File: src/rtl/mem_sram_ctrl_if.sv
// Pipeline-side load/store handshake between the MEM stage and the SRAM controller.
// master = pipeline (issues requests), slave = controller (returns data and ready).
interface mem_sram_ctrl_if #(
    parameter int unsigned ADDR_W = 32,
    parameter int unsigned DATA_W = 32
);
    logic              rd_en;
    logic              wr_en;
    logic [ADDR_W-1:0] addr;
    logic [DATA_W-1:0] wdata;
    logic [DATA_W-1:0] rdata;
    logic              ready;

    modport master (
        output rd_en, wr_en, addr, wdata,
        input  rdata, ready
    );

    modport slave (
        input  rd_en, wr_en, addr, wdata,
        output rdata, ready
    );
endinterface

File: src/rtl/mem_sram_ctrl.sv
// MEM-stage controller: splits each pipeline word access into BEATS SRAM cycles of
// WAIT_CYCLES clocks each; ready drops for the whole access so the pipeline can freeze.
module mem_sram_ctrl #(
    parameter int unsigned ADDR_W      = 32,
    parameter int unsigned DATA_W      = 32,
    parameter int unsigned SRAM_AW     = 18,
    parameter int unsigned SRAM_DW     = 16,
    parameter int unsigned WAIT_CYCLES = 5,
    parameter int unsigned BASE_ADDR   = 1024
) (
    input  logic               clk,
    input  logic               rst,
    mem_sram_ctrl_if.slave     bus,
    output logic [SRAM_AW-1:0] sram_addr,
    output logic [SRAM_DW-1:0] sram_dq_o,
    output logic               sram_dq_oe,
    input  logic [SRAM_DW-1:0] sram_dq_i,
    output logic               sram_we_n
);
    localparam int unsigned BEATS  = DATA_W / SRAM_DW;
    localparam int unsigned BEAT_W = (BEATS > 1) ? $clog2(BEATS) : 1;
    localparam int unsigned WAIT_W = (WAIT_CYCLES > 1) ? $clog2(WAIT_CYCLES) : 1;
    localparam logic [DATA_W-1:0] LANE_MASK = DATA_W'({SRAM_DW{1'b1}});

    localparam logic [1:0] S_IDLE   = 2'd0;
    localparam logic [1:0] S_ACCESS = 2'd1;
    localparam logic [1:0] S_DONE   = 2'd2;

    logic [1:0]        state_q, state_d;
    logic [BEAT_W-1:0] beat_q, beat_d;
    logic [WAIT_W-1:0] wait_cnt_q, wait_cnt_d;
    logic              op_wr_q, op_wr_d;
    logic [ADDR_W-1:0] addr_q, addr_d;
    logic [DATA_W-1:0] wdata_q, wdata_d;
    logic [DATA_W-1:0] rdata_q, rdata_d;

    logic        req;
    logic        last_wait;
    logic        last_beat;
    logic        ready_c;
    logic [31:0] shamt;

    assign req       = bus.rd_en | bus.wr_en;
    assign last_wait = (wait_cnt_q == WAIT_W'(WAIT_CYCLES - 1));
    assign last_beat = (beat_q == BEAT_W'(BEATS - 1));

    assign bus.ready = ready_c;
    assign bus.rdata = rdata_q;

    always_comb begin
        state_d    = state_q;
        beat_d     = beat_q;
        wait_cnt_d = wait_cnt_q;
        op_wr_d    = op_wr_q;
        addr_d     = addr_q;
        wdata_d    = wdata_q;
        rdata_d    = rdata_q;
        ready_c    = 1'b0;
        sram_addr  = '0;
        sram_dq_o  = '0;
        sram_dq_oe = 1'b0;
        sram_we_n  = 1'b1;
        shamt      = 32'(beat_q) * SRAM_DW;

        case (state_q)
            S_IDLE: begin
                ready_c = ~req;
                if (req) begin
                    state_d    = S_ACCESS;
                    op_wr_d    = bus.wr_en;
                    addr_d     = bus.addr;
                    wdata_d    = bus.wdata;
                    beat_d     = '0;
                    wait_cnt_d = '0;
                end
            end
            S_ACCESS: begin
                // Word index scaled to SRAM locations; wraps silently modulo the SRAM size.
                sram_addr = SRAM_AW'(((addr_q - ADDR_W'(BASE_ADDR)) >> 2) * ADDR_W'(BEATS)
                                     + ADDR_W'(beat_q));
                if (op_wr_q) begin
                    sram_dq_oe = 1'b1;
                    sram_dq_o  = SRAM_DW'(wdata_q >> shamt);
                    // Last clock of a beat releases we_n so address/data hold past the strobe.
                    sram_we_n  = (WAIT_CYCLES == 1) ? 1'b0 : last_wait;
                end else if (last_wait) begin
                    rdata_d = (rdata_q & ~(LANE_MASK << shamt))
                            | (DATA_W'(sram_dq_i) << shamt);
                end

                if (last_wait) begin
                    wait_cnt_d = '0;
                    if (last_beat) begin
                        beat_d  = '0;
                        state_d = S_DONE;
                    end else begin
                        beat_d = beat_q + BEAT_W'(1);
                    end
                end else begin
                    wait_cnt_d = wait_cnt_q + WAIT_W'(1);
                end
            end
            S_DONE: begin
                ready_c = 1'b1;
                state_d = S_IDLE;
            end
            default: state_d = S_IDLE;
        endcase
    end

    always_ff @(posedge clk or negedge rst) begin
        if (!rst) begin
            state_q    <= S_IDLE;
            beat_q     <= '0;
            wait_cnt_q <= '0;
            op_wr_q    <= 1'b0;
            addr_q     <= '0;
            wdata_q    <= '0;
            rdata_q    <= '0;
        end else begin
            state_q    <= state_d;
            beat_q     <= beat_d;
            wait_cnt_q <= wait_cnt_d;
            op_wr_q    <= op_wr_d;
            addr_q     <= addr_d;
            wdata_q    <= wdata_d;
            rdata_q    <= rdata_d;
        end
    end
endmodule
File: src/flat_wrapper.sv
// flat-port wrapper written by rule: the top's interface ports become plain ports
module mem_sram_ctrl_flat 
#(
    parameter int unsigned ADDR_W      = 32,
    parameter int unsigned DATA_W      = 32,
    parameter int unsigned SRAM_AW     = 18,
    parameter int unsigned SRAM_DW     = 16,
    parameter int unsigned WAIT_CYCLES = 5,
    parameter int unsigned BASE_ADDR   = 1024
)
  (clk, rst, sram_addr, sram_dq_o, sram_dq_oe, sram_dq_i, sram_we_n, bus_rd_en, bus_wr_en, bus_addr, bus_wdata, bus_rdata, bus_ready);
  mem_sram_ctrl_if #(.ADDR_W(ADDR_W), .DATA_W(DATA_W)) bus_i ();
  input  logic clk;
  input  logic rst;
  output logic [SRAM_AW-1:0] sram_addr;
  output logic [SRAM_DW-1:0] sram_dq_o;
  output logic sram_dq_oe;
  input  logic [SRAM_DW-1:0] sram_dq_i;
  output logic sram_we_n;
  input wire logic [$bits(bus_i.rd_en)-1:0] bus_rd_en;
  input wire logic [$bits(bus_i.wr_en)-1:0] bus_wr_en;
  input wire logic [$bits(bus_i.addr)-1:0] bus_addr;
  input wire logic [$bits(bus_i.wdata)-1:0] bus_wdata;
  output wire logic [$bits(bus_i.rdata)-1:0] bus_rdata;
  output wire logic [$bits(bus_i.ready)-1:0] bus_ready;
  assign bus_i.rd_en = bus_rd_en;
  assign bus_i.wr_en = bus_wr_en;
  assign bus_i.addr = bus_addr;
  assign bus_i.wdata = bus_wdata;
  assign bus_rdata = bus_i.rdata;
  assign bus_ready = bus_i.ready;
  mem_sram_ctrl #(.ADDR_W(ADDR_W), .DATA_W(DATA_W), .SRAM_AW(SRAM_AW), .SRAM_DW(SRAM_DW), .WAIT_CYCLES(WAIT_CYCLES), .BASE_ADDR(BASE_ADDR)) u_core (.clk(clk), .rst(rst), .bus(bus_i), .sram_addr(sram_addr), .sram_dq_o(sram_dq_o), .sram_dq_oe(sram_dq_oe), .sram_dq_i(sram_dq_i), .sram_we_n(sram_we_n));
endmodule
File: config.mk
export PLATFORM = ihp-sg13g2
export DESIGN_NAME = mem_sram_ctrl_flat
export DESIGN_NICKNAME = d
export VERILOG_FILES = /design/src/rtl/mem_sram_ctrl_if.sv /design/src/rtl/mem_sram_ctrl.sv /design/src/flat_wrapper.sv
export SDC_FILE = /design/constraint.sdc
export NUM_CORES = 1
export LEC_CHECK = 0
export BUFFER_PORTS_ARGS = -buffer_cell sg13g2_buf_2
export CAP_MARGIN = 30
export CORE_MARGIN = 18
export CORE_UTILIZATION = 42
export DETAILED_ROUTE_END_ITERATION = 10
export HOLD_SLACK_MARGIN = 0.12
export PLACE_DENSITY = 0.78
export SLEW_MARGIN = 0
export SYNTH_ARGS = -nofsm -noshare
export SYNTH_HDL_FRONTEND = slang
export SYNTH_SLANG_ARGS = --single-unit
File: constraint.sdc
create_clock -name clk -period 1.6 [get_ports clk]
set_input_delay 0.08 -clock clk [delete_from_list [all_inputs] [get_ports clk]]
set_output_delay 0.08 -clock clk [all_outputs]
set_load 0.1 [all_outputs]
==> results of run 1 <==
metal layers:
metal	routed length (µm)	vias up	global-route usage (%)
Metal1	-	1635	-
Metal2	8610	1454	19.7
Metal3	7310	57	12.5
Metal4	218	0	0
Metal5	0	-	0
per-stage QoR:
stage	area (µm²)	total power, µW	hold WS (ns)
after detailed placement	8480	10300	0.270
after floorplan	7110	9140	0.177
after global routing	10100	12400	0.272
after CTS	10100	11800	0.277
final	10100	11900	0.294
after global placement	8480	10200	0.268
flip-flops by register name, summed over array words and instances, names as in the netlist:
name / cells
u_core.addr_q: 17
u_core.wait_cnt_q: 3
u_core.state_q: 2
u_core.wdata_q: 32
u_core.beat_q: 1
u_core.op_wr_q: 1
u_core.bus.rdata: 32
layout by cell type, fill, tap and decap left out, types with 4 or more instances in the layout:
cell type	n
or3_1	4
nor2_1	23
buf_1	26
o21ai_1	9
mux2_1	85
buf_2	127
buf_4	20
dlygate4sd3_1	69
dfrbpq_1	88
inv_1	14
a21oi_1	23
and2_1	27
buf_8	17
worst min-delay path, cell delays in order:
cell and delay (ns):
dlygate4sd3_1 0.34, buf_2 0.07, mux2_1 0.08
worst max-delay path by stage:
stage                      startpoint            end  slack (ns)  cells after the start
floorplan           u_core.state_q[0]  sram_dq_o[10]        0.15                      4
global route        u_core.state_q[0]   sram_dq_o[5]       -0.07                      5
detailed placement  u_core.state_q[0]  sram_dq_o[13]        0.26                      5
CTS                     u_core.beat_q  sram_dq_o[13]        0.04                      6
finish              u_core.state_q[0]   sram_dq_o[5]        0.09                      5
global placement    u_core.state_q[0]  sram_dq_o[15]        0.25                      5
power groups by stage:
stage / clock, µW / combinational [µW] / sequential (µW)
2_1_floorplan: 0 / 3450 / 5690
3_3_place_gp: 0 / 5500 / 4730
3_5_place_dp: 0 / 5550 / 4770
4_1_cts: 1370 / 5690 / 4750
5_1_grt: 1450 / 6080 / 4830
6_report: 1330 / 5830 / 4750
final cells by class:
type	instances	area (µm²)
fillers	769	6510
flip-flops and latches	88	4310
repair buffers	242	2770
multi-input cells	196	2590
clock buffers	17	392
clock inverters	8	43.5
inverters	7	39.9
cell families (layout without fill, tap and decap cells):
kind of cell	Yosys count	in the layout
xor gates and xnor gates	2	2
DFF	88	88
and+or+nand+nor	76	76
buffers and inverters	24	274
AOI/OAI and AO/OA	33	33
muxes	85	85
what timing repair did:
| action | CTS | global route |
|---|---|---|
| endpoints found under the hold margin | 88 | 0 |
| hold buffers | 69 | 0 |
| setup buffers | 0 | 1 |
| endpoints found under the setup margin | 15 | 15 |
| resized for setup | 2 | 16 |
==> qor.txt, run 1 <==
Run status: finished, violations left
Failing checks: fanout limit
1st-iter DRT viols: 125
GRT Util Overall: 7.85%
Post-DRT Antenna Nets: 0
Largest net degree at the start of global routing: 17
F_max: 0.664 GHz
Worst path max stage delay: 0.26 ns
Drt pass-1 iters: 4
Comb pwr share: 48.9%
Placed Cells: 463
RSZ-0062 raised after global routing: true
Worst reg2reg path endpoint: u_core.bus.rdata[26]
R2R Path Start: u_core.state_q[1]
Switching power: 5060 µW
Hold Path Sink: u_core.addr_q[10]
Final non-filler cell total: 558
DIE WIDTH: 166 µm
First-pass GRT wire length: 24500 µm
Yosys reg bits: 88
Setup TNS: 0 ns
Ant diodes: 0
Crit path launch type: flip-flop
Tcrit/Tclk final: 94.1%
Synth top cells by count: dfrbpq_1, mux2_1, and2_1, a21oi_1, nor2_1
Compound-gate portion of the synthesized area: 4.26%
Die height: 166 µm
Max-slew violations: 0
Layout Nets: 636
WL/cell: 28.9 µm
Clock Sinks: 88
Final Hold Fails: 0
Kind of critical path: flip-flop to primary output
Number of distinct library cells after synthesis: 25
Via-per-instance ratio: 5.64
Hold path cells: 3
Crit Path Max Fanout: 8
Share of post-route cells with drive strength above 1: 30.6%
Power per cell area: 1170 nW/µm²
Row count: 34
Top cell type's share of synthesized area: 60.6%
Post-layout utilization of the core: 60.9%
Routed vias: 3146
TritonCTS clock tree: built
Syn nets: 392
Hold wc startpoint: bus_addr[10]
Max-fanout violation count: 1
Sequential fraction of design power: 39.9%
R2R depth: 4
Seq/Total Area, Yosys: 60.6%
Tap Cells: 0
Cell taking the most area after synthesis: dfrbpq_1
Final clock skew: 0.00506 ns
Final setup violation count: 0
Synth Warn #: 1
Simple-gate portion of the synthesized area: 9.97%
H-tree level count: 4
Pleak: 0.504 µW
Worst setup margin: 0.0938 ns
Total grt overflow: 0
Period minus WS final: 1.51 ns
CTS Buf Count: 17
Top delay family on crit path: simple AND/OR/NAND/NOR gates
Root Driver: buf_4
Largest family of logic cells by synthesized area: multiplexers
Worst skew pair latency: 0.34 ns
Crit path buf inv count: 2
Place WS: 0.260 ns
Max-cap violation count: 0
CP max stage cell: dfrbpq_1
Hold Path Class: input port to flip-flop
Post-route DRC violation count: 0
Die Area: 27600 µm²
Cells after synthesis: 308
Main synth FF type: dfrbpq_1
Crit end category: primary output
XOR/XNOR share of the synthesized area: 0.408%
Critical path data required time: 1.52 ns
Reg clk slew, reported paths: 0.04 ns
Post-synthesis mux area share: 21.7%
Avg Cell Area, Syn: 23.1 µm²
DP HPWL: 11200 µm
CP Cell Sequence: nor2b_2 -> nand2_2 -> buf_1 -> nor2_1 -> buf_4
Synth area leaders: dfrbpq_1, mux2_1, and2_1
Vias in the first global route: 3396
Most frequent cell after synthesis: dfrbpq_1
I/O Buffers: 137
Max IR drop VDD: 0.0138 V
Initial antenna violation count: 0
Synthesized cell area: 7110 µm²
Area growth syn-to-layout: 42.6%
IO Pins: 153
Switching Fraction: 42.5%
FF-to-FF setup slack: 0.23 ns
Routed wire length: 16100 µm
Core Area: 16700 µm²
GPL Wtd Cong: 0.551
P_int: 6840 µW
Clock share of power: 11.2%
WP data arrival: 1.43 ns
CTS Buffer Depth: 2
Worst slew pin tran: 0.323 ns
Initial Util: 42.7%
Max_slew headroom: 87.1%
(Power assumes the default switching activity.)
==> run 2: changes to the inputs <==
- CORE_UTILIZATION: 42 -> 51
- PLACE_DENSITY: 0.78 -> 0.9
==> qor.txt, run 2 (synthesis results as in run 1) <==
Critical path data required time: 1.52 ns (about the same)
Overall Power: 11800 µW (was 11900 µW)
Initial Util: 51.6% (was 42.7%)
Crit end category: primary output (unchanged)
Power per cell area: 1170 nW/µm² (about the same)
Via-per-instance ratio: 5.69 (was 5.64)
Hold wc startpoint: bus_wdata[22] (was bus_addr[10])
Max-cap violation count: 0 (unchanged)
Routed vias: 3235 (was 3146)
Post-route DRC violation count: 0 (unchanged)
First-pass GRT wire length: 25300 µm (was 24500 µm)
Run status: finished, violations left (unchanged)
IO Pins: 153 (unchanged)
Final Hold Fails: 0 (unchanged)
Vias in the first global route: 3424 (was 3396)
TritonCTS clock tree: built (unchanged)
Max_slew headroom: 90.5% (was 87.1%)
Crit Path Max Fanout: 8 (unchanged)
Most common cell after layout, fill and taps aside: buf_2 (unchanged)
R2R Path Start: u_core.state_q[1] (unchanged)
Share of post-route cells with drive strength above 1: 29.5% (was 30.6%)
Hold Path Class: input port to flip-flop (unchanged)
F_max: 0.676 GHz (was 0.664 GHz)
Tap Cells: 0 (unchanged)
WP data arrival: 1.40 ns (was 1.43 ns)
Failing checks: fanout limit (unchanged)
Clock Sinks: 88 (unchanged)
Layout Nets: 647 (was 636)
Post-DRT Antenna Nets: 0 (unchanged)
GRT Util Overall: 9.59% (was 7.85%)
Most frequent cells in the layout: buf_2, dfrbpq_1, mux2_1, dlygate4sd3_1, buf_1 (was buf_2, dfrbpq_1, mux2_1, dlygate4sd3_1, and2_1)
CTS Buffer Depth: 2 (unchanged)
Drt pass-1 iters: 4 (unchanged)
Tcrit/Tclk final: 92.5% (was 94.1%)
Max-slew violations: 0 (unchanged)
Final setup violation count: 0 (unchanged)
DIE WIDTH: 154 µm (was 166 µm)
Setup TNS: 0 ns (unchanged)
Filler cells: 515 (was 769)
Die height: 154 µm (was 166 µm)
CTS Buf Count: 17 (unchanged)
Kind of critical path: flip-flop to primary output (unchanged)
Ant diodes: 0 (unchanged)
Register cell area after layout: 4310 µm² (unchanged)
Routed wire length: 16500 µm (was 16100 µm)
Worst setup path start: u_core.state_q[0] (unchanged)
Initial antenna violation count: 0 (unchanged)
Multi-input logic area: 2590 µm² (unchanged)
DP HPWL: 11600 µm (was 11200 µm)
Largest net degree at the start of global routing: 17 (unchanged)
Max-fanout violation count: 1 (unchanged)
GPL Wtd Cong: 0.563 (was 0.551)
Period minus WS final: 1.48 ns (was 1.51 ns)
Worst skew pair latency: 0.33 ns (was 0.34 ns)
Pleak: 0.332 µW (was 0.504 µW)
H-tree level count: 4 (unchanged)
Root Driver: buf_4 (unchanged)
Total grt overflow: 0 (unchanged)
I/O Buffers: 137 (unchanged)
Final clock skew: 0.00401 ns (was 0.00506 ns)
Max IR drop VDD: 0.0202 V (was 0.0138 V)
Area growth syn-to-layout: 42.2% (was 42.6%)
Core Area: 13800 µm² (was 16700 µm²)
WL/cell: 29.0 µm (was 28.9 µm)
Crit path launch type: flip-flop (unchanged)
1st-iter DRT viols: 138 (was 125)
RSZ-0062 raised after global routing: false (was true)
Row count: 31 (was 34)
Die Area: 23700 µm² (was 27600 µm²)
Worst slew pin tran: 0.238 ns (was 0.323 ns)
Reg clk slew, reported paths: 0.04 ns (about the same)
[run 2: cell types whose count changed in the layout (fill, tap and decap cells not counted), sizes merged]
cell / before / now
buf: 190 / 201
[run 2: where the power goes]
| part | internal (µW) | switching [µW] |
|---|---|---|
| clock network | 768 | 546 |
| logic | 1640 | 4120 |
| registers | 4360 | 410 |
[run 2: path summary, 6_finish.rpt]
check | endpoint | slack, ns | depth (start not counted)
worst max-delay path | sram_addr[17] | 0.12 | 6
worst min-delay path | u_core.wdata_q[22] | 0.30 | 3
worst max register to register | u_core.addr_q[14] | 0.29 | 4
worst min register to register | u_core.wdata_q[16] | 0.32 | 1
max in group asynchronous | u_core.addr_q[14] | 0.74 | 4
min in group asynchronous | u_core.bus.rdata[24] | 0.35 | 2
[run 2: repair_timing]
action | in CTS | in global routing
gates resized for setup | 1 | 6
endpoints found under the setup margin | 1 | 19
pin swaps | 0 | 1
hold endpoints to repair | 87 | 0
setup buffers | 0 | 4
hold buffers | 69 | 0
[run 2: layer usage]
| layer | vias to the layer above | routed length, µm | global-route usage [%] |
|---|---|---|---|
| Metal4 | 0 | 415 | 0.233 |
| Metal2 | 1488 | 9110 | 25.8 |
| Metal3 | 83 | 6990 | 13.8 |
| Metal1 | 1664 | - | - |
| Metal5 | - | 0 | 0 |
[run 2: final cells by class]
cell class | instances | area share, %
clock buffer | 17 | 3.87
clock inverter | 8 | 0.430
inverter | 7 | 0.412
multi-input combinational | 196 | 25.6
sequential | 88 | 42.6
timing repair buffer | 253 | 27.1
[run 2: worst max-delay path: stages (launching register included)]
cell and delay (ns):
dfrbpq_1 0.26, nor2b_2 0.16, buf_2 0.13, buf_2 0.13
and2_1 0.11, mux2_1 0.11, buf_4 0.17
[run 2: metrics by stage]
step | utilization, % | cells | hold slack (ns) | setup slack (ns) | area [µm²]
5_1_grt | 73.4 | 569 | 0.281 | 0.0313 | 10100
4_1_cts | 73.1 | 565 | 0.288 | 0.0189 | 10100
3_5_place_dp | 61.7 | 471 | 0.269 | 0.319 | 8500
3_3_place_gp | 61.7 | 471 | 0.268 | 0.359 | 8500
2_1_floorplan | - | 308 | 0.177 | 0.152 | 7110
6_report | 73.4 | 569 | 0.303 | 0.120 | 10100
==> run 3: changes to the inputs <==
- CORE_UTILIZATION: 51 -> 48
- PLACE_DENSITY: 0.9 -> 0.86
==> qor.txt, run 3 (synthesis results as in run 1) <==
Run status: finished, violations left (unchanged)
Failing checks: fanout limit (unchanged)
Hold Slack: 0.308 ns (was 0.303 ns)
Tcrit/Tclk final: 93.9% (was 92.5%)
Setup crit end: sram_addr[17] (unchanged)
CTS Buf Count: 17 (unchanged)
Final Hold Fails: 0 (unchanged)
Most common cell after layout, fill and taps aside: buf_2 (unchanged)
Worst reg2reg path endpoint: u_core.bus.rdata[1] (was u_core.addr_q[14])
Worst skew pair latency: 0.33 ns (about the same)
Metal3 usage: 12.9% (was 13.8%)
Initial antenna violation count: 0 (unchanged)
Tap Cells: 0 (unchanged)
TritonCTS clock tree: built (unchanged)
F_max: 0.666 GHz (was 0.676 GHz)
H-tree level count: 4 (unchanged)
Post-route DRC violation count: 0 (unchanged)
Initial Util: 50.0% (was 51.6%)
Pleak: 0.354 µW (was 0.332 µW)
Crit Path Max Fanout: 6 (was 8)
Setup TNS: 0 ns (unchanged)
Hold wc startpoint: bus_wdata[3] (was bus_wdata[22])
Max-cap violation count: 0 (unchanged)
Die Area: 24900 µm² (was 23700 µm²)
Power per cell area: 1170 nW/µm² (about the same)
IO Pins: 153 (unchanged)
Metal2 track demand over resource: 24.2% (was 25.8%)
Via-per-instance ratio: 5.65 (was 5.69)
R2R Path Start: u_core.state_q[1] (unchanged)
Clock Sinks: 88 (unchanged)
Multi-input logic area: 2590 µm² (unchanged)
Ant diodes: 0 (unchanged)
Routed vias: 3165 (was 3235)
WL/cell: 29.3 µm (was 29.0 µm)
Max IR drop VDD: 0.0136 V (was 0.0202 V)
Register cell area after layout: 4310 µm² (unchanged)
Reg clk slew, reported paths: 0.03 ns (was 0.04 ns)
FF-to-FF setup slack: 0.27 ns (was 0.29 ns)
First-pass GRT wire length: 25000 µm (was 25300 µm)
Final setup violation count: 0 (unchanged)
Crit end category: primary output (unchanged)
Most frequent cells in the layout: buf_2, dfrbpq_1, mux2_1, dlygate4sd3_1, buf_1 (unchanged)
GPL Wtd Cong: 0.586 (was 0.563)
Worst slew pin tran: 0.302 ns (was 0.238 ns)
Setup bufs post-CTS: 0 (unchanged)
Core Area: 14200 µm² (was 13800 µm²)
GRT Util Overall: 8.98% (was 9.59%)
Routed wire length: 16400 µm (was 16500 µm)
Max_slew headroom: 88.0% (was 90.5%)
Row count: 31 (unchanged)
1st-iter DRT viols: 184 (was 138)
Layout Nets: 638 (was 647)
R2R depth: 4 (unchanged)
Total grt overflow: 0 (unchanged)
Most Crowded Layer GR: Metal2 (unchanged)
Hold Path Class: input port to flip-flop (unchanged)
Design Area, Final: 10100 µm² (about the same)
Kind of critical path: flip-flop to primary output (unchanged)
Largest net degree at the start of global routing: 17 (unchanged)
Max-slew violations: 0 (unchanged)
Worst setup path start: u_core.addr_q[10] (was u_core.state_q[0])
I/O Buffers: 137 (unchanged)
RSZ-0062 raised after global routing: false (unchanged)
Area growth syn-to-layout: 41.8% (was 42.2%)
DIE WIDTH: 158 µm (was 154 µm)
CTS Buffer Depth: 2 (unchanged)
Root Driver: buf_4 (unchanged)
Share of post-route cells with drive strength above 1: 29.8% (was 29.5%)
Dpl cell area: 8480 µm² (was 8500 µm²)
Filler cells: 602 (was 515)
DP HPWL: 11600 µm (about the same)
Post-DRT Antenna Nets: 0 (unchanged)
Critical path data required time: 1.52 ns (about the same)
Max-fanout violation count: 1 (unchanged)
Period minus WS final: 1.50 ns (was 1.48 ns)
Drt pass-1 iters: 4 (unchanged)
WP data arrival: 1.42 ns (was 1.40 ns)
Metal4 Resource Use GR: 0.110% (was 0.233%)
Vias in the first global route: 3440 (was 3424)
Final clock skew: 0.00361 ns (was 0.00401 ns)
Die height: 158 µm (was 154 µm)
Crit path launch type: flip-flop (unchanged)
Overall Power: 11800 µW (about the same)
run 3: cell count changes in the layout (fill, tap and decap cells not counted), sizes merged:
cell  change
buf       -9
run 3: what timing repair did:
item,CTS,global route
hold endpoints to repair,91,0
pin swaps,0,0
resized for setup,1,10
setup endpoints to repair,13,19
hold buffers,69,0
run 3: area by class of cell:
cell class                 instances  area share [%]
inverter                           7           0.396
multi-input combinational        196            25.7
timing repair buffer             244            26.9
sequential                        88            42.7
clock buffer                      17            3.89
clock inverter                     8           0.432
run 3: power breakdown:
part           internal, µW  switching, µW
clock network           768            542
logic                  1650           4110
registers              4360            408
total                  6780           5060
run 3: per-layer routing:
layer / share of wire (%) / vias to the layer above / wire length [µm]
Metal3: 42 / 82 / 6820
Metal1: - / 1642 / -
Metal5: 0 / - / 0
Metal2: 55 / 1441 / 9090
Metal4: 2.9 / 0 / 483
run 3: metrics by stage:
stage	cells	utilization, %	setup slack (ns)
3_5_place_dp	466	59.6	0.290
6_report	560	70.9	0.0981
4_1_cts	560	70.6	0.0103
3_3_place_gp	466	59.6	0.314
2_1_floorplan	308	-	0.152
5_1_grt	560	70.9	0.00501
run 3: critical path, cell delays in order, from the launching register on:
cell and delay [ns]:
dfrbpq_1 0.23, or4_1 0.29, or3_1 0.20, mux2_1 0.15
buf_2 0.22
run 3: how the worst min path moves through the flow:
stage	slack [ns]	to	cells past startpoint
after floorplan	0.18	u_core.addr_q[10]	0
after global placement	0.27	u_core.wdata_q[3]	2
after detailed placement	0.27	u_core.addr_q[5]	2
after CTS	0.29	u_core.addr_q[5]	3
after global routing	0.28	u_core.wdata_q[3]	3
final	0.31	u_core.wdata_q[3]	3
